[config.mk]
export PLATFORM = ihp-sg13g2
export DESIGN_NAME = platform_position_control_flat
export DESIGN_NICKNAME = d
export VERILOG_FILES = /design/src/rtl/platform_position_if.sv /design/src/rtl/platform_position_control.sv /design/src/flat_wrapper.sv
export SDC_FILE = /design/constraint.sdc
export NUM_CORES = 1
export LEC_CHECK = 0
export ABC_AREA = 1
export ABC_CLOCK_PERIOD_IN_PS = 2350
export BUFFER_PORTS_ARGS = -buffer_cell sg13g2_buf_2
export CAP_MARGIN = 30
export CORE_MARGIN = 17
export CORE_UTILIZATION = 54
export CTS_BUF_LIST = sg13g2_buf_8
export CTS_CLUSTER_SIZE = 6
export DETAILED_ROUTE_END_ITERATION = 12
export MAX_ROUTING_LAYER = Metal4
export PLACE_DENSITY = 0.77
export SETUP_SLACK_MARGIN = 0.1
export SLEW_MARGIN = 20
export SYNTH_ARGS = -nofsm -noshare
export SYNTH_HDL_FRONTEND = slang
export SYNTH_SLANG_ARGS = --single-unit
[constraint.sdc]
create_clock -name clk -period 2.35 [get_ports clk]
set_input_delay 0.705 -clock clk [delete_from_list [all_inputs] [get_ports clk]]
set_output_delay 0.705 -clock clk [all_outputs]
set_load 0.03 [all_outputs]
[src/rtl/platform_position_if.sv]
// Platform-descriptor handshake and platform-box outputs.
// master: the descriptor producer and the consumers of the box outputs.
// slave : platform_position_control.
interface platform_position_if;
  logic       sync_platform_position;
  logic [2:0] movement_direction;
  logic [4:0] speed;
  logic [9:0] pos_x;
  logic [9:0] pos_y;
  logic [9:0] w;
  logic [9:0] h;
  logic [7:0] destroy_time;
  logic [1:0] destroy_trigger;
  logic       update_platform_position;
  logic [9:0] plat_x;
  logic [9:0] plat_y;
  logic [9:0] plat_w;
  logic [9:0] plat_h;
  logic       plat_active;

  modport master (
    output sync_platform_position, movement_direction, speed, pos_x, pos_y, w, h,
           destroy_time, destroy_trigger,
    input  update_platform_position, plat_x, plat_y, plat_w, plat_h, plat_active
  );

  modport slave (
    input  sync_platform_position, movement_direction, speed, pos_x, pos_y, w, h,
           destroy_time, destroy_trigger,
    output update_platform_position, plat_x, plat_y, plat_w, plat_h, plat_active
  );
endinterface

[src/rtl/platform_position_control.sv]
// Platform position control: latches one platform descriptor per handshake,
// acknowledges it, then moves the box on every frame_tick until it is destroyed
// by its timer and/or screen-edge rule, or replaced by a newer descriptor.
// Build option: define PLATFORM_WRAP_EN to wrap x/y around the playfield instead
// of clamping; a wrap then counts as an edge hit.
module platform_position_control #(
  parameter int SCREEN_W      = 640,
  parameter int SCREEN_H      = 480,
  parameter int DESTROY_SCALE = 10
) (
  input  logic                clk,
  input  logic                reset,
  input  logic                frame_tick,
  input  logic                time_tick,
  platform_position_if.slave  bus
);

  localparam logic [1:0] IDLE   = 2'd0;
  localparam logic [1:0] ACK    = 2'd1;
  localparam logic [1:0] ACTIVE = 2'd2;

  localparam logic signed [11:0] SCR_W = 12'(SCREEN_W);
  localparam logic signed [11:0] SCR_H = 12'(SCREEN_H);
  localparam logic [11:0]        SCALE = 12'(DESTROY_SCALE);

  logic [1:0]  state_r;
  logic [2:0]  dir_r;
  logic [4:0]  speed_r;
  logic [1:0]  trig_r;
  logic [11:0] count_r;
  logic        edge_hit_r;
  logic        ack_r;
  logic        active_r;
  logic [9:0]  plat_x_r;
  logic [9:0]  plat_y_r;
  logic [9:0]  plat_w_r;
  logic [9:0]  plat_h_r;

  logic        accept_s;
  logic        dec_x_s;
  logic        inc_x_s;
  logic        dec_y_s;
  logic        inc_y_s;
  logic [10:0] step_x_s;
  logic [10:0] step_y_s;
  logic        hit_now_s;
  logic        destroy_s;

  // One-axis move: returns {edge_hit, new_position}. The sum is carried in 12 bits
  // so a start corner anywhere in the 10-bit range cannot overflow the arithmetic.
  function automatic logic [10:0] axis_step(
    input logic [9:0]         cur,
    input logic [4:0]         spd,
    input logic               dec,
    input logic               inc,
    input logic [9:0]         size,
    input logic signed [11:0] screen
  );
    logic signed [11:0] nxt;
    logic signed [11:0] lim;
    logic               hit;
    nxt = signed'({2'b00, cur});
    hit = 1'b0;
    lim = 12'sd0;
    if (dec) begin
      nxt = nxt - signed'({7'b0000000, spd});
    end else if (inc) begin
      nxt = nxt + signed'({7'b0000000, spd});
    end else begin
      nxt = nxt;
    end
`ifdef PLATFORM_WRAP_EN
    lim = signed'({2'b00, size});
    lim = 12'sd0;
    if (!(dec || inc)) begin
      hit = 1'b0;
    end else if (nxt < 12'sd0) begin
      nxt = nxt + screen;
      hit = 1'b1;
    end else if (nxt >= screen) begin
      nxt = nxt - screen;
      hit = 1'b1;
    end else begin
      hit = 1'b0;
    end
`else
    // A box at least as wide as the screen can only sit at 0.
    if (signed'({2'b00, size}) >= screen) begin
      lim = 12'sd0;
    end else begin
      lim = screen - signed'({2'b00, size});
    end
    if (!(dec || inc)) begin
      hit = 1'b0;
    end else if (nxt < 12'sd0) begin
      nxt = 12'sd0;
      hit = 1'b1;
    end else if (nxt > lim) begin
      nxt = lim;
      hit = 1'b1;
    end else begin
      hit = 1'b0;
    end
`endif
    return {hit, nxt[9:0]};
  endfunction

  // Handshake trigger, per-direction axis decode, motion and destroy decisions.
  always_comb begin
    accept_s = !bus.sync_platform_position && !ack_r;
    dec_x_s  = 1'b0;
    inc_x_s  = 1'b0;
    dec_y_s  = 1'b0;
    inc_y_s  = 1'b0;
    case (dir_r)
      3'd1:    dec_y_s = 1'b1;
      3'd2:    inc_y_s = 1'b1;
      3'd3:    dec_x_s = 1'b1;
      3'd4:    inc_x_s = 1'b1;
      3'd5:    begin dec_x_s = 1'b1; dec_y_s = 1'b1; end
      3'd6:    begin inc_x_s = 1'b1; dec_y_s = 1'b1; end
      3'd7:    begin inc_x_s = 1'b1; inc_y_s = 1'b1; end
      default: begin dec_x_s = 1'b0; inc_x_s = 1'b0; end
    endcase
    step_x_s = axis_step(plat_x_r, speed_r, dec_x_s, inc_x_s, plat_w_r, SCR_W);
    step_y_s = axis_step(plat_y_r, speed_r, dec_y_s, inc_y_s, plat_h_r, SCR_H);
    // With both ticks in one cycle the destroy rule sees this tick's motion.
    if (frame_tick) begin
      hit_now_s = step_x_s[10] || step_y_s[10];
    end else begin
      hit_now_s = edge_hit_r;
    end
    destroy_s = (trig_r[0] && (count_r == 12'd0)) || (trig_r[1] && hit_now_s);
  end

  // Control FSM: descriptor latch, acknowledge, motion and lifetime.
  always_ff @(posedge clk) begin
    if (reset) begin
      state_r    <= IDLE;
      dir_r      <= 3'd0;
      speed_r    <= 5'd0;
      trig_r     <= 2'd0;
      count_r    <= 12'd0;
      edge_hit_r <= 1'b0;
      ack_r      <= 1'b0;
      active_r   <= 1'b0;
      plat_x_r   <= 10'd0;
      plat_y_r   <= 10'd0;
      plat_w_r   <= 10'd0;
      plat_h_r   <= 10'd0;
    end else if (accept_s && ((state_r == IDLE) || (state_r == ACTIVE))) begin
      // Accept wins over both ticks; the old box, if any, is replaced.
      state_r    <= ACK;
      dir_r      <= bus.movement_direction;
      speed_r    <= bus.speed;
      trig_r     <= bus.destroy_trigger;
      count_r    <= {4'b0000, bus.destroy_time} * SCALE;
      edge_hit_r <= 1'b0;
      ack_r      <= 1'b1;
      active_r   <= 1'b1;
      plat_x_r   <= bus.pos_x;
      plat_y_r   <= bus.pos_y;
      plat_w_r   <= bus.w;
      plat_h_r   <= bus.h;
    end else begin
      case (state_r)
        IDLE: begin
          state_r <= IDLE;
        end
        ACK: begin
          if (bus.sync_platform_position) begin
            ack_r   <= 1'b0;
            state_r <= ACTIVE;
          end
        end
        ACTIVE: begin
          if (frame_tick) begin
            plat_x_r   <= step_x_s[9:0];
            plat_y_r   <= step_y_s[9:0];
            edge_hit_r <= step_x_s[10] || step_y_s[10];
          end
          if (time_tick) begin
            if (destroy_s) begin
              active_r <= 1'b0;
              state_r  <= IDLE;
            end else if (trig_r[0]) begin
              count_r <= count_r - 12'd1;
            end
          end
        end
        default: begin
          state_r  <= IDLE;
          ack_r    <= 1'b0;
          active_r <= 1'b0;
        end
      endcase
    end
  end

  assign bus.update_platform_position = ack_r;
  assign bus.plat_x                   = plat_x_r;
  assign bus.plat_y                   = plat_y_r;
  assign bus.plat_w                   = plat_w_r;
  assign bus.plat_h                   = plat_h_r;
  assign bus.plat_active              = active_r;

endmodule

[src/flat_wrapper.sv]
// flat-port wrapper written by rule: the top's interface ports become plain ports
module platform_position_control_flat 
#(
  parameter int SCREEN_W      = 640,
  parameter int SCREEN_H      = 480,
  parameter int DESTROY_SCALE = 10
)
  (clk, reset, frame_tick, time_tick, bus_sync_platform_position, bus_movement_direction, bus_speed, bus_pos_x, bus_pos_y, bus_w, bus_h, bus_destroy_time, bus_destroy_trigger, bus_update_platform_position, bus_plat_x, bus_plat_y, bus_plat_w, bus_plat_h, bus_plat_active);
  platform_position_if bus_i ();
  input  logic clk;
  input  logic reset;
  input  logic frame_tick;
  input  logic time_tick;
  input wire logic [$bits(bus_i.sync_platform_position)-1:0] bus_sync_platform_position;
  input wire logic [$bits(bus_i.movement_direction)-1:0] bus_movement_direction;
  input wire logic [$bits(bus_i.speed)-1:0] bus_speed;
  input wire logic [$bits(bus_i.pos_x)-1:0] bus_pos_x;
  input wire logic [$bits(bus_i.pos_y)-1:0] bus_pos_y;
  input wire logic [$bits(bus_i.w)-1:0] bus_w;
  input wire logic [$bits(bus_i.h)-1:0] bus_h;
  input wire logic [$bits(bus_i.destroy_time)-1:0] bus_destroy_time;
  input wire logic [$bits(bus_i.destroy_trigger)-1:0] bus_destroy_trigger;
  output wire logic [$bits(bus_i.update_platform_position)-1:0] bus_update_platform_position;
  output wire logic [$bits(bus_i.plat_x)-1:0] bus_plat_x;
  output wire logic [$bits(bus_i.plat_y)-1:0] bus_plat_y;
  output wire logic [$bits(bus_i.plat_w)-1:0] bus_plat_w;
  output wire logic [$bits(bus_i.plat_h)-1:0] bus_plat_h;
  output wire logic [$bits(bus_i.plat_active)-1:0] bus_plat_active;
  assign bus_i.sync_platform_position = bus_sync_platform_position;
  assign bus_i.movement_direction = bus_movement_direction;
  assign bus_i.speed = bus_speed;
  assign bus_i.pos_x = bus_pos_x;
  assign bus_i.pos_y = bus_pos_y;
  assign bus_i.w = bus_w;
  assign bus_i.h = bus_h;
  assign bus_i.destroy_time = bus_destroy_time;
  assign bus_i.destroy_trigger = bus_destroy_trigger;
  assign bus_update_platform_position = bus_i.update_platform_position;
  assign bus_plat_x = bus_i.plat_x;
  assign bus_plat_y = bus_i.plat_y;
  assign bus_plat_w = bus_i.plat_w;
  assign bus_plat_h = bus_i.plat_h;
  assign bus_plat_active = bus_i.plat_active;
  platform_position_control #(.SCREEN_W(SCREEN_W), .SCREEN_H(SCREEN_H), .DESTROY_SCALE(DESTROY_SCALE)) u_core (.clk(clk), .reset(reset), .frame_tick(frame_tick), .time_tick(time_tick), .bus(bus_i));
endmodule
; Word level (Yosys, flattened, before mapping)
; Cells that the tools add are included.
[op_classes]
n_mux = 46
n_reduce_logical = 31
order_cmp = 6
div_mod_pow = 0
bitwise_logic = 1
addsub = 7
eq_ne = 18
shift = 0
mul = 1
[op_table]
columns = operator, count
row1 = 2-to-1 mux 12 bit, 11
row2 = 2-to-1 mux 10 bit, 12
row3 = > comparator 12 bit, 2
row4 = < comparator 12 x 1 -> 1 bit (second input constant), 2
row5 = adder 10 x 5 -> 11 bit, 2
row6 = subtractor 10 x 5 -> 11 bit, 2
row7 = 2-to-1 mux 1 bit, 17
row8 = == test 3 bit (second input constant), 4
row9 = logical NOT 12 bit, 1
row10 = subtractor 12 x 1 -> 12 bit (second input constant), 1
row11 = multiplier 8 x 3 -> 11 bit (second input constant), 1
row12 = subtractor 10 x 10 -> 11 bit (first input constant), 1
row13 = subtractor 9 x 10 -> 11 bit (first input constant), 1
row14 = >= comparator 10 bit (second input constant), 1
row15 = >= comparator 10 x 9 -> 1 bit (second input constant), 1
row16 = OR reduction 2 bit, 5
row17 = AND reduction 3 bit, 3
row18 = AND reduction 4 bit, 2
row19 = nonzero test 2 bit, 4
row20 = == test 3 x 2 -> 1 bit (second input constant), 2
row21 = 2-to-1 mux 2 bit, 3
row22 = != test 2 x 1 -> 1 bit (second input constant), 3
row23 = != test 2 bit (second input constant), 3
row24 = != test 3 x 2 -> 1 bit (second input constant), 2
row25 = other kinds (13), 24
[totals]
in_bits = 63
wordCells = 124
out_inout_bits = 42
ram_bits = 0
rom_bits = 0
reg_bits = 67
mem_count = 0
latch_bits = 0

; Longest topological paths before layout
; Gate-level depths: netlist of the first run.
[logic_depth]
depth_word = 17
depth_mapped = 31
mapped_depth_nobuf = 31

; Worst setup path after synthesis of the first run
; OpenSTA, ideal clock, no wires.
[synth_path]
kind = register to register
from = register u_core.plat_x_r[1] (netlist: u_core.bus.plat_x[1])
to = register u_core.count_r[5]
setup_ns = 0.124
required_ns = 2.226
path_slack_ns = 0.083
n_path_buf = 2
t_arrival_ns = 2.143
stages_incl_launch_ff = 29
synth_period_minus_slack_ns = 2.267
path_cell_list = dfrbpq_1 -> xor2_1 -> nand2_1 -> nand2_2 -> nand2_2 -> nand2_2 -> nand2_2 -> nand2_1 -> nand2_2 -> nand2_2 -> nand3_1 -> nor2_2 -> nand2_2 -> nor2_2 -> a21o_1 -> xnor2_1 -> inv_1 -> nand2b_1 -> nand2_1 -> nand2_1 -> nand2_1 -> nand2_2 -> nand2_2 -> nand3_1 -> buf_4 -> nand2_2 -> buf_8 -> o21ai_1 -> a21oi_1
[synth_via]
elab_chain_cells = 13
word_cells_on_any_way = 15
cone_classes = add/sub: 2 / order compare: 2 / eq/ne: 1 / mux: 6 / reduce/logical: 4
[synth_rtl]
columns = item, line
row1 = "start, declared", platform_position_control.sv:34  ; logic [9:0] plat_x_r;
row2 = "start signal, assigned", platform_position_control.sv:161  ; plat_x_r <= bus.pos_x;
row3 = "start signal, assigned", platform_position_control.sv:178  ; plat_x_r <= step_x_s[9:0];
row4 = adder 10 x 5 -> 11 bit, platform_position_control.sv:68  ; nxt = nxt + signed'({7'b0000000, spd});
row5 = 2-to-1 mux 12 bit, platform_position_control.sv:67  ; end else if (inc) begin
row6 = 2-to-1 mux 12 bit *, platform_position_control.sv:65  ; if (dec) begin
row7 = > comparator 12 bit, platform_position_control.sv:98  ; end else if (nxt > lim) begin
row8 = 2-to-1 mux 1 bit, platform_position_control.sv:98
row9 = 2-to-1 mux 1 bit *, platform_position_control.sv:95  ; end else if (nxt < 12'sd0) begin
row10 = 2-to-1 mux 1 bit *, platform_position_control.sv:93  ; if (!(dec || inc)) begin
row11 = logical OR 1 bit *, platform_position_control.sv:129  ; hit_now_s = step_x_s[10] || step_y_s[10];
row12 = 2-to-1 mux 1 bit *, platform_position_control.sv:128  ; if (frame_tick) begin
row13 = logical AND 1 bit *, platform_position_control.sv:133  ; destroy_s = (trig_r[0] && (count_r == 12'd0)) || (trig_r[1] && hit_now_s);
row14 = logical OR 1 bit *, platform_position_control.sv:133
row15 = != test 2 bit (no source line) *, n/a
row16 = AND reduction 4 bit (no source line) *, n/a
row17 = "end signal, assigned", platform_position_control.sv:157  ; count_r <= {4'b0000, bus.destroy_time} * SCALE;
row18 = "end signal, assigned", platform_position_control.sv:187  ; count_r <= count_r - 12'd1;
row19 = "end, declared", platform_position_control.sv:30  ; logic [11:0] count_r;
; Mark *: on every way between the ends. The rest lies on a longest branch, timed or not.
; A chain may end at the register's enable or synchronous reset.

; Worst setup path after layout of the first run
[layout_path]
from = register u_core.plat_x_r[1] (netlist: u_core.bus.plat_x[1])
to = register u_core.count_r[8]
; The elaborated chain is that of the path after synthesis.

==> flow_metrics.py, run 1 <==
metrics = {
    "global_route": {
        "use_metal3": 0.177,
        "grt_max_degree": 17,
        "grtUsagemetal2": 0.316,
        "grt_pass1_wl_mm": 40.2,
        "grt_pass1_vias": 6491,
        "antenna_found_initial": 0,
        "grtUsageTotal": 0.168,
        "grt_remaining_overflow": 0,
        "use_metal4": 0.00778,
        "busiest_layer": "Metal2",
    },
    "route": {
        "dr_wl_metal3_mm": 10.5,
        "routed_wl_mm": 26.1,
        "drt-pass1-iter-count": 5,
        "drtIter0Drc": 551,
        "viasPerCell": 5.65,
        "drc": 0,
        "routedWlPerCell_um": 21.7,
        "num_vias": 6797,
        "dr_wl_metal4_mm": 2.53,
        "route.layer.metal2.wl_mm": 13.0,
        "ant_nets": 0,
    },
    "critical_path": {
        "crit_type": "flip-flop to flip-flop",
        "worstReg2RegEnd": "u_core.count_r[8]",
        "slowest_delay_ns": 0.21,
        "start_kind": "flip-flop",
        "cp.arrival_ns": 2.73,
        "r2r_start": "u_core.bus.plat_x[1]",
        "endpoint_kind": "flip-flop",
        "cpMostUsedCell": "nand2_2",
        "critical_path_buf_inv_count": 3,
        "cpMaxStageDelayCell": "dfrbpq_2",
        "ff2ff_path_depth": 26,
        "path_max_fanout": 5,
        "cp_data_required_time_ns": 2.44,
        "r2r_slack_ns": -0.28,
        "cp_top_family": "simple AND/OR/NAND/NOR gates",
    },
    "hold_path": {
        "min_path_cells": 2,
        "hold_path_class": "flip-flop to flip-flop",
        "holdPathEnd": "u_core.bus.plat_active",
        "hold_start": "u_core.bus.plat_active",
    },
    "run_status": {
        "status": "finished, violations left",
        "violations": "fanout limit, setup timing",
    },
    "synthesis": {
        "ys_ff_latch": 67,
        "synth_mux_area_frac": 0,
        "synth_compound_area_frac": 0.198,
        "synthFlopType": "dfrbpq_1",
        "yosys_warnings": 1,
        "synth-simple-area-share": 0.321,
        "postSynthAreaPerCell_um2": 11.8,
        "synth_cell_types": 33,
        "ys_seq_area_frac": 0.332,
        "syn-cell-area_um2": 9880,
        "synth_comb_area_leader": "simple AND/OR/NAND/NOR gates",
        "synth_cells": 837,
        "synth_xor_area_frac": 0.0558,
    },
    "cells_and_area": {
        "final_cell_mix": "159 x buf_1, 138 x nand2_1, 131 x buf_2",
        "area_growth_pct": 35.4,
        "fin_util": 0.750,
        "seq_area_um2": 3300,
        "layout_commonest_cell": "buf_1",
        "layout-drive-gt1-share": 0.218,
        "num-fill-cells": 890,
        "layout.cells.non_filler": 1204,
        "multiInputGateArea_um2": 5900,
        "design_area_um2": 13400,
        "nets": 1254,
        "antenna_cells": 0,
    },
    "clock_tree": {
        "cts.clk_slew.worst_paths_ns": 0.03,
        "clock_latency_ns": 0.23,
        "cts_root_buf": "buf_8",
        "cts_hold_buffers": 0,
        "clk_path_buf_depth": 2,
        "cts_made_buffers": 17,
        "htreeDepth": 4,
        "clock-sinks": 67,
        "cts_tree": "built",
    },
    "timing": {
        "maxSlewHeadroom": 0.862,
        "post-route-min-period_ns": 2.63,
        "tightest_slew_ns": 0.345,
        "worst_slack_ns": -0.283,
        "drv_fanout": 1,
        "finalClockSkew_ns": 0.00460,
        "setup_violations": 33,
        "fmax_ghz": 0.380,
        "rsz0062_at_grt": "yes",
        "maxSlewViolCount": 0,
        "period_share": 1.12,
        "hold_viol": 0,
    },
    "place": {
        "numPortBuffers": 104,
        "dp.cells": 1058,
        "placed_area_um2": 11600,
        "dp_hpwl_mm": 18.5,
        "gp_congestion": 0.624,
    },
    "die": {
        "die_x_um": 169,
        "num_rows": 35,
        "core_area_um2": 17800,
        "taps": 0,
        "start_util": 0.554,
        "die_y_um": 169,
        "top_level_ports": 105,
        "die_area_um2": 28700,
    },
    "power_and_ir_drop": {
        "pwr_density_cell_nw_per_um2": 314,
        "p_total_w": 0.00421,
        "vdd_drop_max_mv": 7.30,
        "p_leak_nw": 355,
    },
    "run": {
        "cap_viol_max_count": 0,
    },
}
metrics by stage:
step / hold WS (ns) / setup TNS, ns / worst slack (ns)
6_report: 0.305 / -4.90 / -0.283
5_1_grt: 0.323 / -9.95 / -0.402
4_1_cts: 0.315 / 0 / 0.0141
3_5_place_dp: 0.306 / -1.14 / -0.125
3_3_place_gp: 0.296 / -0.00204 / -0.00204
2_1_floorplan: 0.269 / 0 / 0.111
Yosys cell counts, drive strengths merged, types with 14 or more instances:
| master | n | area [um2] |
|---|---|---|
| nor2 | 87 | 679 |
| nor3 | 19 | 187 |
| dfrbpq | 67 | 3280 |
| a22oi | 14 | 152 |
| buf | 31 | 298 |
| inv | 114 | 621 |
| o21ai | 73 | 662 |
| xnor2 | 25 | 363 |
| nand2b | 22 | 205 |
| nand2 | 184 | 1400 |
| a221oi | 14 | 203 |
| nand3 | 49 | 445 |
| a21oi | 96 | 887 |
power breakdown:
part | total [W] | internal [W] | switching (W)
registers | 0.00176 | 0.00169 | 0.0000755
clock network | 0.000917 | 0.000545 | 0.000372
logic | 0.00153 | 0.000633 | 0.000892
total | 0.00421 | 0.00287 | 0.00134
what timing repair did:
| action | CTS | global route |
|---|---|---|
| pin swaps | 36 | 33 |
| setup buffers | 93 | 21 |
| endpoints found under the setup margin | 31 | 34 |
| gates resized for setup | 49 | 59 |
layer usage:
metal / share of wire / up-vias
Metal2: 0.50 / 3000
Metal4: 0.097 / 0
Metal1: - / 3442
Metal3: 0.40 / 355
Metal5: 0 / -
registers in the layout (all words and copies together) (netlist names):
register,flops
u_core.count_r,12
u_core.bus.plat_h,10
u_core.bus.plat_w,10
u_core.bus.plat_x,10
u_core.bus.plat_y,10
u_core.speed_r,5
u_core.dir_r,3
u_core.state_r,2
u_core.trig_r,2
u_core.bus.plat_active,1
u_core.bus.update_platform_position,1
u_core.edge_hit_r,1
worst max-delay path by stage:
stage	start	end	slack (ns)	cells past startpoint
detailed placement	u_core.speed_r[1]	u_core.count_r[10]	-0.12	24
finish	u_core.bus.plat_x[1]	u_core.count_r[8]	-0.28	26
CTS	u_core.speed_r[1]	u_core.count_r[10]	0.01	23
global placement	u_core.speed_r[1]	u_core.count_r[1]	-0.002	30
floorplan	u_core.bus.plat_y[1]	u_core.count_r[5]	0.11	24
global route	u_core.bus.plat_x[1]	u_core.count_r[8]	-0.40	26
tightest hold or removal path, delay by kind of cell (launching register included):
family	cells	cell delay [ns]
compound gates	1	0.04
simple gates	1	0.04
flops	1	0.18
kinds of logic after synthesis:
group,after synthesis
AND/OR/NAND/NOR,385
flip-flops,67
other,1
AO/OA/AOI/OAI,201
XOR/XNOR,38
buffers and inverters,145
layout make-up:
| cell class | instances | share of cell area |
|---|---|---|
| clock inverters | 15 | 0.00610 |
| repair buffers | 300 | 0.193 |
| clock buffers | 17 | 0.0300 |
| multi-input cells | 624 | 0.441 |
| flip-flops and latches | 67 | 0.246 |
| tie cells | 67 | 0.0363 |
| inverters | 114 | 0.0479 |
Note: power is estimated with default switching activity, not from simulation.
==> inputs of run 2 (changes only) <==
Settings changed: REMOVE_ABC_BUFFERS set to 1.
==> flow_metrics.py, run 2 (synthesis gave the netlist of run 1 again) <==
metrics = {
    "critical_path": {
        "endpoint_kind": "flip-flop",
        "critical_path_buf_inv_count": 3,
        "cp_top_family": "simple AND/OR/NAND/NOR gates",
        "cp_data_required_time_ns": 2.46,
        "r2r_start": "u_core.speed_r[1]",
        "crit_type": "flip-flop to flip-flop",
        "start_kind": "flip-flop",
        "cp.arrival_ns": 2.55,
        "cpMostUsedCell": "nand2_2",
        "path_max_fanout": 4,
        "cpMaxStageDelayCell": "dfrbpq_2",
        "worstReg2RegEnd": "u_core.count_r[10]",
        "r2r_slack_ns": -0.09,
        "slowest_delay_ns": 0.20,
        "ff2ff_path_depth": 30,
    },
    "clock_tree": {
        "cts_tree": "built",
        "cts_made_buffers": 17,
        "cts_hold_buffers": 0,
        "clock-sinks": 67,
        "clock_latency_ns": 0.23,
        "clk_path_buf_depth": 2,
        "cts.clk_slew.worst_paths_ns": 0.03,
        "htreeDepth": 4,
        "cts_root_buf": "buf_8",
    },
    "global_route": {
        "grt_remaining_overflow": 0,
        "grt_pass1_vias": 6089,
        "grtUsageTotal": 0.147,
        "grt_pass1_wl_mm": 36.0,
        "grt_max_degree": 17,
        "antenna_found_initial": 0,
    },
    "cells_and_area": {
        "antenna_cells": 0,
        "layout_commonest_cell": "nand2_1",
        "area_growth_pct": 30.6,
        "final_cell_mix": "138 x nand2_1, 123 x buf_1, 120 x buf_2",
        "layout-drive-gt1-share": 0.218,
        "nets": 1203,
        "top_register": "u_core.count_r",
        "layout.cells.non_filler": 1151,
        "largest_register_ffs": 12,
        "design_area_um2": 12900,
    },
    "place": {
        "numPortBuffers": 104,
        "gp_congestion": 0.604,
        "placed_area_um2": 11700,
        "dpl_worst_slack_ns": -0.108,
        "dp_hpwl_mm": 17.7,
        "dp.cells": 1068,
    },
    "route": {
        "dr_wl_metal3_mm": 9.82,
        "dr_wl_metal4_um": 849,
        "drc": 0,
        "ant_nets": 0,
        "route.layer.metal2.wl_mm": 12.1,
        "num_vias": 6199,
        "viasPerCell": 5.39,
        "drtIter0Drc": 304,
        "drt-pass1-iter-count": 4,
        "routed_wl_mm": 22.8,
        "routedWlPerCell_um": 19.8,
    },
    "die": {
        "top_level_ports": 105,
        "core_area_um2": 17800,
        "taps": 0,
        "num_rows": 35,
        "start_util": 0.554,
        "die_y_um": 169,
        "die_area_um2": 28700,
        "die_x_um": 169,
    },
    "run_status": {
        "violations": "fanout limit, setup timing",
        "status": "finished, violations left",
    },
    "hold_path": {
        "min_path_cells": 2,
        "hold_start": "u_core.bus.plat_active",
        "hold_path_class": "flip-flop to flip-flop",
        "holdPathEnd": "u_core.bus.plat_active",
    },
    "timing": {
        "worst_slack_ns": -0.0902,
        "hold_ws_ns": 0.309,
        "rsz0062_at_grt": "yes",
        "finalClockSkew_ns": 0.0124,
        "post-route-min-period_ns": 2.44,
        "hold_viol": 0,
        "period_share": 1.04,
        "setup_violations": 11,
        "tightest_slew_ns": 0.346,
        "maxSlewViolCount": 0,
        "drv_fanout": 1,
        "tns_ns": -0.522,
        "maxSlewHeadroom": 0.862,
        "fmax_ghz": 0.410,
    },
    "power_and_ir_drop": {
        "p_leak_nw": 364,
        "vdd_drop_max_mv": 5.82,
        "pwr_density_cell_nw_per_um2": 312,
    },
    "run": {
        "cap_viol_max_count": 0,
    },
}
-- run 2: cell types whose count changed in the layout (fill, tap and decap cells not counted), moves of 3 or more --
| cell | delta |
|---|---|
| dfrbpq_1 | +4 |
| inv_1 | -5 |
| a21oi_1 | -3 |
| a21oi_2 | +3 |
| buf_8 | -6 |
| buf_2 | -11 |
| inv_2 | +3 |
| buf_1 | -36 |
| dfrbpq_2 | -4 |
-- run 2: final cells by class --
type | count | area (um2)
Tie cell | 67 | 486
Timing Repair Buffer | 249 | 2100
Fill cell | 960 | 4940
Multi-Input combinational cell | 624 | 5920
Inverter | 114 | 639
Sequential cell | 67 | 3290
Clock buffer | 17 | 401
Clock inverter | 13 | 70.8
-- run 2: through the flow --
stage,util,total power (W)
6_report,0.723,0.00403
5_1_grt,0.723,0.00426
4_1_cts,0.694,0.00388
3_5_place_dp,0.656,0.00293
3_3_place_gp,0.656,0.00292
2_1_floorplan,-,0.00255
-- run 2: repair_timing --
action | 4_1_cts | 5_1_grt
pin swaps | 11 | 32
setup buffers | 17 | 36
resized for setup | 21 | 68
cloned | 0 | 0
setup endpoints to repair | 31 | 34
-- run 2: power by group --
| part | total, W | switching, W | internal (W) |
|---|---|---|---|
| Clock | 0.000904 | 0.000361 | 0.000543 |
| Sequential | 0.00175 | 0.0000658 | 0.00169 |
| Combinational | 0.00137 | 0.000836 | 0.000538 |
| Total | 0.00403 | 0.00126 | 0.00277 |
-- run 2: how the worst max path moves through the flow --
stage	start	to	depth (start not counted)
finish	u_core.speed_r[1]	u_core.count_r[10]	30
global route	u_core.speed_r[1]	u_core.count_r[10]	27
CTS	u_core.speed_r[1]	u_core.count_r[10]	23
detailed placement	u_core.bus.plat_w[0]	u_core.count_r[10]	27
global placement	u_core.bus.plat_w[0]	u_core.count_r[10]	27
floorplan	bus_sync_platform_position	u_core.count_r[2]	6
-- run 2: per-layer routing --
metal   global-route usage  share of wire
Metal2               0.267           0.53
Metal3               0.168           0.43
Metal4             0.00127          0.037
Metal5                   -              0
-- run 2: worst register-to-register path: cells and delay by family, from the launching register on --
family | cells | stage delay [ns]
flops | 1 | 0.20
compound gates | 1 | 0.10
simple gates | 24 | 1.44
buf+inv | 3 | 0.34
xor+xnor | 2 | 0.25
